## src/rtl/tsc_fetch_decode_ctrl.sv

```systemverilog
// Fetch/decode controller feeding the TSC 16-bit ALU: fetch handshake, IR, decode, PC, retire count.
// Optional: define TSC_JMP_EN to make JMP (opcode 9) legal instead of halting on it.
module tsc_fetch_decode_ctrl #(
  parameter int unsigned            WORD_SIZE = 16,
  parameter logic [WORD_SIZE-1:0]   RESET_PC  = '0
) (
  input  logic                 clk,
  input  logic                 reset_n,
  output logic                 readM,
  output logic [WORD_SIZE-1:0] address,
  input  logic [WORD_SIZE-1:0] data,
  input  logic                 inputReady,
  output logic [3:0]           alu_op,
  output logic                 alu_cin,
  output logic                 alu_src_imm,
  output logic [WORD_SIZE-1:0] imm_ext,
  output logic [1:0]           rs_addr,
  output logic [1:0]           rt_addr,
  output logic [1:0]           rd_addr,
  output logic                 reg_write,
  output logic                 wwd_valid,
  output logic [WORD_SIZE-1:0] num_inst,
  output logic                 halted
);

  localparam logic [1:0] StIdle  = 2'd0;
  localparam logic [1:0] StFetch = 2'd1;
  localparam logic [1:0] StExec  = 2'd2;
  localparam logic [1:0] StHalt  = 2'd3;

  logic [1:0]           state_q, state_d;
  logic [WORD_SIZE-1:0] pc_q, pc_d;
  logic [WORD_SIZE-1:0] ir_q, ir_d;
  logic [WORD_SIZE-1:0] num_inst_q, num_inst_d;

  logic [3:0] opcode;
  logic [5:0] func;
  logic       dec_legal;
  logic       dec_jmp;
  logic       dec_reg_write;
  logic       dec_wwd;

  assign opcode = ir_q[15:12];
  assign func   = ir_q[5:0];

  // Decode is purely a function of IR, so it stays stable while the next fetch is pending.
  always_comb begin
    dec_legal     = 1'b0;
    dec_jmp       = 1'b0;
    dec_reg_write = 1'b0;
    dec_wwd       = 1'b0;
    alu_op        = 4'b0000;
    alu_src_imm   = 1'b0;
    imm_ext       = '0;
    rd_addr       = 2'b00;
    rs_addr       = 2'b00;
    rt_addr       = 2'b00;
    case (opcode)
      4'd4: begin
        dec_legal     = 1'b1;
        alu_src_imm   = 1'b1;
        imm_ext       = {{(WORD_SIZE-8){ir_q[7]}}, ir_q[7:0]};
        rd_addr       = ir_q[9:8];
        dec_reg_write = 1'b1;
      end
      4'd6: begin
        dec_legal     = 1'b1;
        alu_op        = 4'b0001;
        alu_src_imm   = 1'b1;
        imm_ext       = {{(WORD_SIZE-8){1'b0}}, ir_q[7:0]};
        rd_addr       = ir_q[9:8];
        dec_reg_write = 1'b1;
      end
      4'd15: begin
        if (func == 6'd0) begin
          dec_legal     = 1'b1;
          rd_addr       = ir_q[7:6];
          dec_reg_write = 1'b1;
        end else if (func == 6'd28) begin
          dec_legal = 1'b1;
          alu_op    = 4'b0010;
          dec_wwd   = 1'b1;
        end
      end
`ifdef TSC_JMP_EN
      4'd9: begin
        dec_legal = 1'b1;
        dec_jmp   = 1'b1;
      end
`else
`endif
      default: ;
    endcase
    if (dec_legal) begin
      rs_addr = ir_q[11:10];
      rt_addr = ir_q[9:8];
    end
  end

  always_comb begin
    state_d    = state_q;
    pc_d       = pc_q;
    ir_d       = ir_q;
    num_inst_d = num_inst_q;
    case (state_q)
      StIdle: state_d = StFetch;
      StFetch: begin
        if (inputReady) begin
          ir_d    = data;
          state_d = StExec;
        end
      end
      StExec: begin
        if (dec_legal) begin
          pc_d       = dec_jmp ? {pc_q[WORD_SIZE-1:12], ir_q[11:0]} : pc_q + 1'b1;
          num_inst_d = num_inst_q + 1'b1;
          state_d    = StFetch;
        end else begin
          state_d = StHalt;
        end
      end
      default: state_d = StHalt;
    endcase
  end

  always_ff @(posedge clk or negedge reset_n) begin
    if (!reset_n) begin
      state_q    <= StIdle;
      pc_q       <= RESET_PC;
      ir_q       <= '0;
      num_inst_q <= '0;
    end else begin
      state_q    <= state_d;
      pc_q       <= pc_d;
      ir_q       <= ir_d;
      num_inst_q <= num_inst_d;
    end
  end

  assign readM     = (state_q == StFetch);
  assign address   = pc_q;
  assign alu_cin   = 1'b0;
  assign reg_write = (state_q == StExec) && dec_reg_write;
  assign wwd_valid = (state_q == StExec) && dec_wwd;
  assign num_inst  = num_inst_q;
  assign halted    = (state_q == StHalt);

endmodule

```

## config.mk

```make
export PLATFORM = ihp-sg13g2
export DESIGN_NAME = tsc_fetch_decode_ctrl
export DESIGN_NICKNAME = d
export VERILOG_FILES = /design/src/rtl/tsc_fetch_decode_ctrl.sv
export SDC_FILE = /design/constraint.sdc
export NUM_CORES = 1
export LEC_CHECK = 0
export ABC_CLOCK_PERIOD_IN_PS = 1100
export BUFFER_PORTS_ARGS = -buffer_cell sg13g2_buf_2
export CAP_MARGIN = 20
export CORE_ASPECT_RATIO = 1.5
export CORE_UTILIZATION = 47
export DETAILED_ROUTE_END_ITERATION = 10
export GPL_TIMING_DRIVEN = 0
export PLACE_DENSITY = 0.78
export SLEW_MARGIN = 5
export SYNTH_ARGS = -nofsm -noshare
export SYNTH_HDL_FRONTEND = slang
export SYNTH_SLANG_ARGS = --single-unit
```

## constraint.sdc

```tcl
create_clock -name clk -period 1.1 [get_ports clk]
set_input_delay 0.11 -clock clk [delete_from_list [all_inputs] [get_ports clk]]
set_output_delay 0.11 -clock clk [all_outputs]
set_load 0.005 [all_outputs]
```

==> impl_metrics.tcl <==
set metrics [dict create \
    outcome "finished with violations" \
    violations "setup timing" \
    antenna_found_initial 0 \
    wl_per_cell_microns 26.8 \
    ys_top_cells_by_area "dfrbpq_1 57%, mux2_1 6.3%, xnor2_1 5.4%" \
    num_io_pins 83 \
    post-place-ws_ps -365 \
    gp_congestion 0.574 \
    crit_type "flop to primary output" \
    worst_slew_pin_slew_ps 245 \
    num_rows 30 \
    p_clk_frac 0.221 \
    p_int_uw 2770 \
    place_area_sq_um 5170 \
    combPwrFrac 0.018 \
    ys_warn_count 1 \
    drv_fanout 0 \
    vias 2113 \
    netlist_area_sq_um 4330 \
    tritoncts "built" \
    grt-ovfl-total 0 \
    r2r_start "ir_q[15]" \
    holdWs_ps 40.5 \
    ys.flop_type "dfrbpq_1" \
    insertion_delay_ps 230 \
    drv_slew 0 \
    via_per_inst 5.62 \
    cts_root_buf "buf_4" \
    startpoint_type "flop" \
    r2r_slack_ps -240 \
    drc_errors 0 \
    synth_xor_xnor_area_share 0.107 \
    diodes 0 \
    synth-seq-area-share 0.566 \
    core_area_sq_um 8820 \
    syn_inst 223 \
    crit_required_ps 990 \
    p_switching_uw 423 \
    synth_top_cell_by_area "dfrbpq_1" \
    leakagePower_uw 0.216 \
    die_w_microns 113 \
    metal2_length_microns 5620 \
    pwr-share-seq 0.761 \
    power.switching_fraction 0.132 \
    hold_violations 0 \
    grt_pass1_vias 2168 \
    fin_area_sq_um 6180 \
    ys_types 29 \
    die_area_sq_um 17300 \
    wl_metal3_microns 4060 \
    grt_max_degree 9 \
    die_y_microns 152 \
    crit_path_start "ir_q[15]" \
    fmax_mhz 745 \
    initial_utilization 0.491 \
    synth.avg_cell_area_sq_um 19.4 \
    final_common_cell "buf_2" \
    grt_pass1_wl_microns 15000 \
    setup_ws_ps -243 \
    synth_mux_area_frac 0.0629 \
    grt_setup_unrepaired "yes" \
    final_cell_mix "88 x buf_2, 51 x buf_1, 39 x dfrbpq_1, 17 x inv_1, 17 x and2_1" \
    clk_path_buf_depth 2 \
    max_cap_violations 0 \
    dpl.hpwl_microns 6970 \
    n_tap_cell 0 \
    syn2layout_area_growth_pct 42.9 \
    numCtsBuffers 9 \
    antenna_left 0 \
    yosys.area.top_type_share 0.566 \
    setup_viol 58 \
    cts_sinks 50 \
    arrival_ps 1230 \
    period_needed_ps 1340 \
    crit_fanout 7 \
    first_pass_iters 4 \
    fin_skew_ps 6.70 \
    power_density_nw_per_um2 517 \
    drt-total-wl_microns 10100 \
    wl_metal4_microns 393 \
    slew_headroom 0.902 \
    fin_nets 391 \
    synth_comb_area_leader "simple AND/OR/NAND/NOR gates" \
    synthSimpleGateAreaFrac 0.197 \
    path_clk_slew_ps 50 \
    synth-seq-cells 50 \
    min_from "data[14]" \
    drive_gt1_frac 0.412 \
    critPathCaptureType "primary output" \
    drtIter0Drc 121 \
    synth-compound-area-share 0.0163 \
    hold_class "primary input to flop" \
    vdd_drop_max_v 0.0137 \
    cts-htree-levels 3 \
    post-route-period-util 1.22 \
    track_usage 0.0800 \
    io_buffers 79 \
]
==> synth_stat cells (2+ instances only) <==
cell type	count
buf_1	15
and2_1	17
nor4_2	2
a22oi_1	2
nor2b_1	2
nand3_1	12
nand2_1	14
buf_2	3
and4_1	2
nand2b_1	2
nor3_1	9
mux2_1	15
nand4_1	5
xor2_1	16
xnor2_1	16
or3_1	2
nor4_1	10
inv_1	11
nor2_1	7
o21ai_1	3
dfrbpq_1	50
==> cell families after synthesis <==
kind of cell,Yosys count
simple gates,88
mux,15
compound gates,7
xor+xnor,32
flops,50
other cells,1
buf+inv,30
==> sequential cells by signal, indices dropped and copies added (netlist names) <==
signal	flops
address	16
num_inst	16
ir_q	16
state_q	2
==> final timing paths <==
| kind | end | depth (start not counted) |
|---|---|---|
| max in group asynchronous | address[13] | 3 |
| worst min register to register | num_inst[15] | 1 |
| min in group asynchronous | ir_q[9] | 2 |
| worst min-delay path | ir_q[14] | 3 |
| worst max-delay path | rt_addr[0] | 8 |
| worst max register to register | address[4] | 10 |
==> area by class of cell <==
type / count / area [sq um]
Buffer: 19 / 247
Clock buffer: 9 / 131
Clock inverter: 6 / 32.7
Fill cell: 377 / 2640
Inverter: 11 / 59.9
Multi-Input combinational cell: 142 / 1860
Sequential cell: 50 / 2470
Tie cell: 3 / 21.8
Timing Repair Buffer: 136 / 1360
==> worst max-delay path: stages, from the launching register on <==
cell      delay (ps)
dfrbpq_2         190
nand3_1          150
nor4_2           140
a21o_1           160
buf_8             80
buf_16            70
buf_16            60
and2_1            80
buf_2             80
==> layer usage <==
layer | part of all wire | GRT usage | vias up
Metal2 | 0.56 | 0.213 | 961
Metal1 | - | - | 1083
Metal5 | 0 | 0 | -
Metal3 | 0.40 | 0.113 | 69
Metal4 | 0.039 | 0.00373 | 0
==> stage by stage <==
stage	utilization	std cells	power [uW]	setup TNS, ps
after CTS	0.675	357	3210	-8720
final	0.701	376	3200	-7350
after global routing	0.701	376	3270	-12260
after global placement	0.573	304	2510	-5240
after floorplan	-	225	2470	0
after detailed placement	0.587	320	2520	-9670
==> power groups by stage <==
stage	logic (uW)	clock network (uW)	registers, uW
global route	63.3	783	2430
global placement	45.7	0	2470
floorplan	3.71	0	2470
CTS	55.8	721	2430
finish	56.4	707	2430
detailed placement	55.6	0	2470
==> timing repair <==
item | 4_1_cts | 5_1_grt
setup endpoints to repair | 67 | 66
pin swaps | 43 | 22
resized for setup | 66 | 19
hold buffers | 0 | 0
setup buffers | 23 | 21
Power figures use the tool's default switching activity.
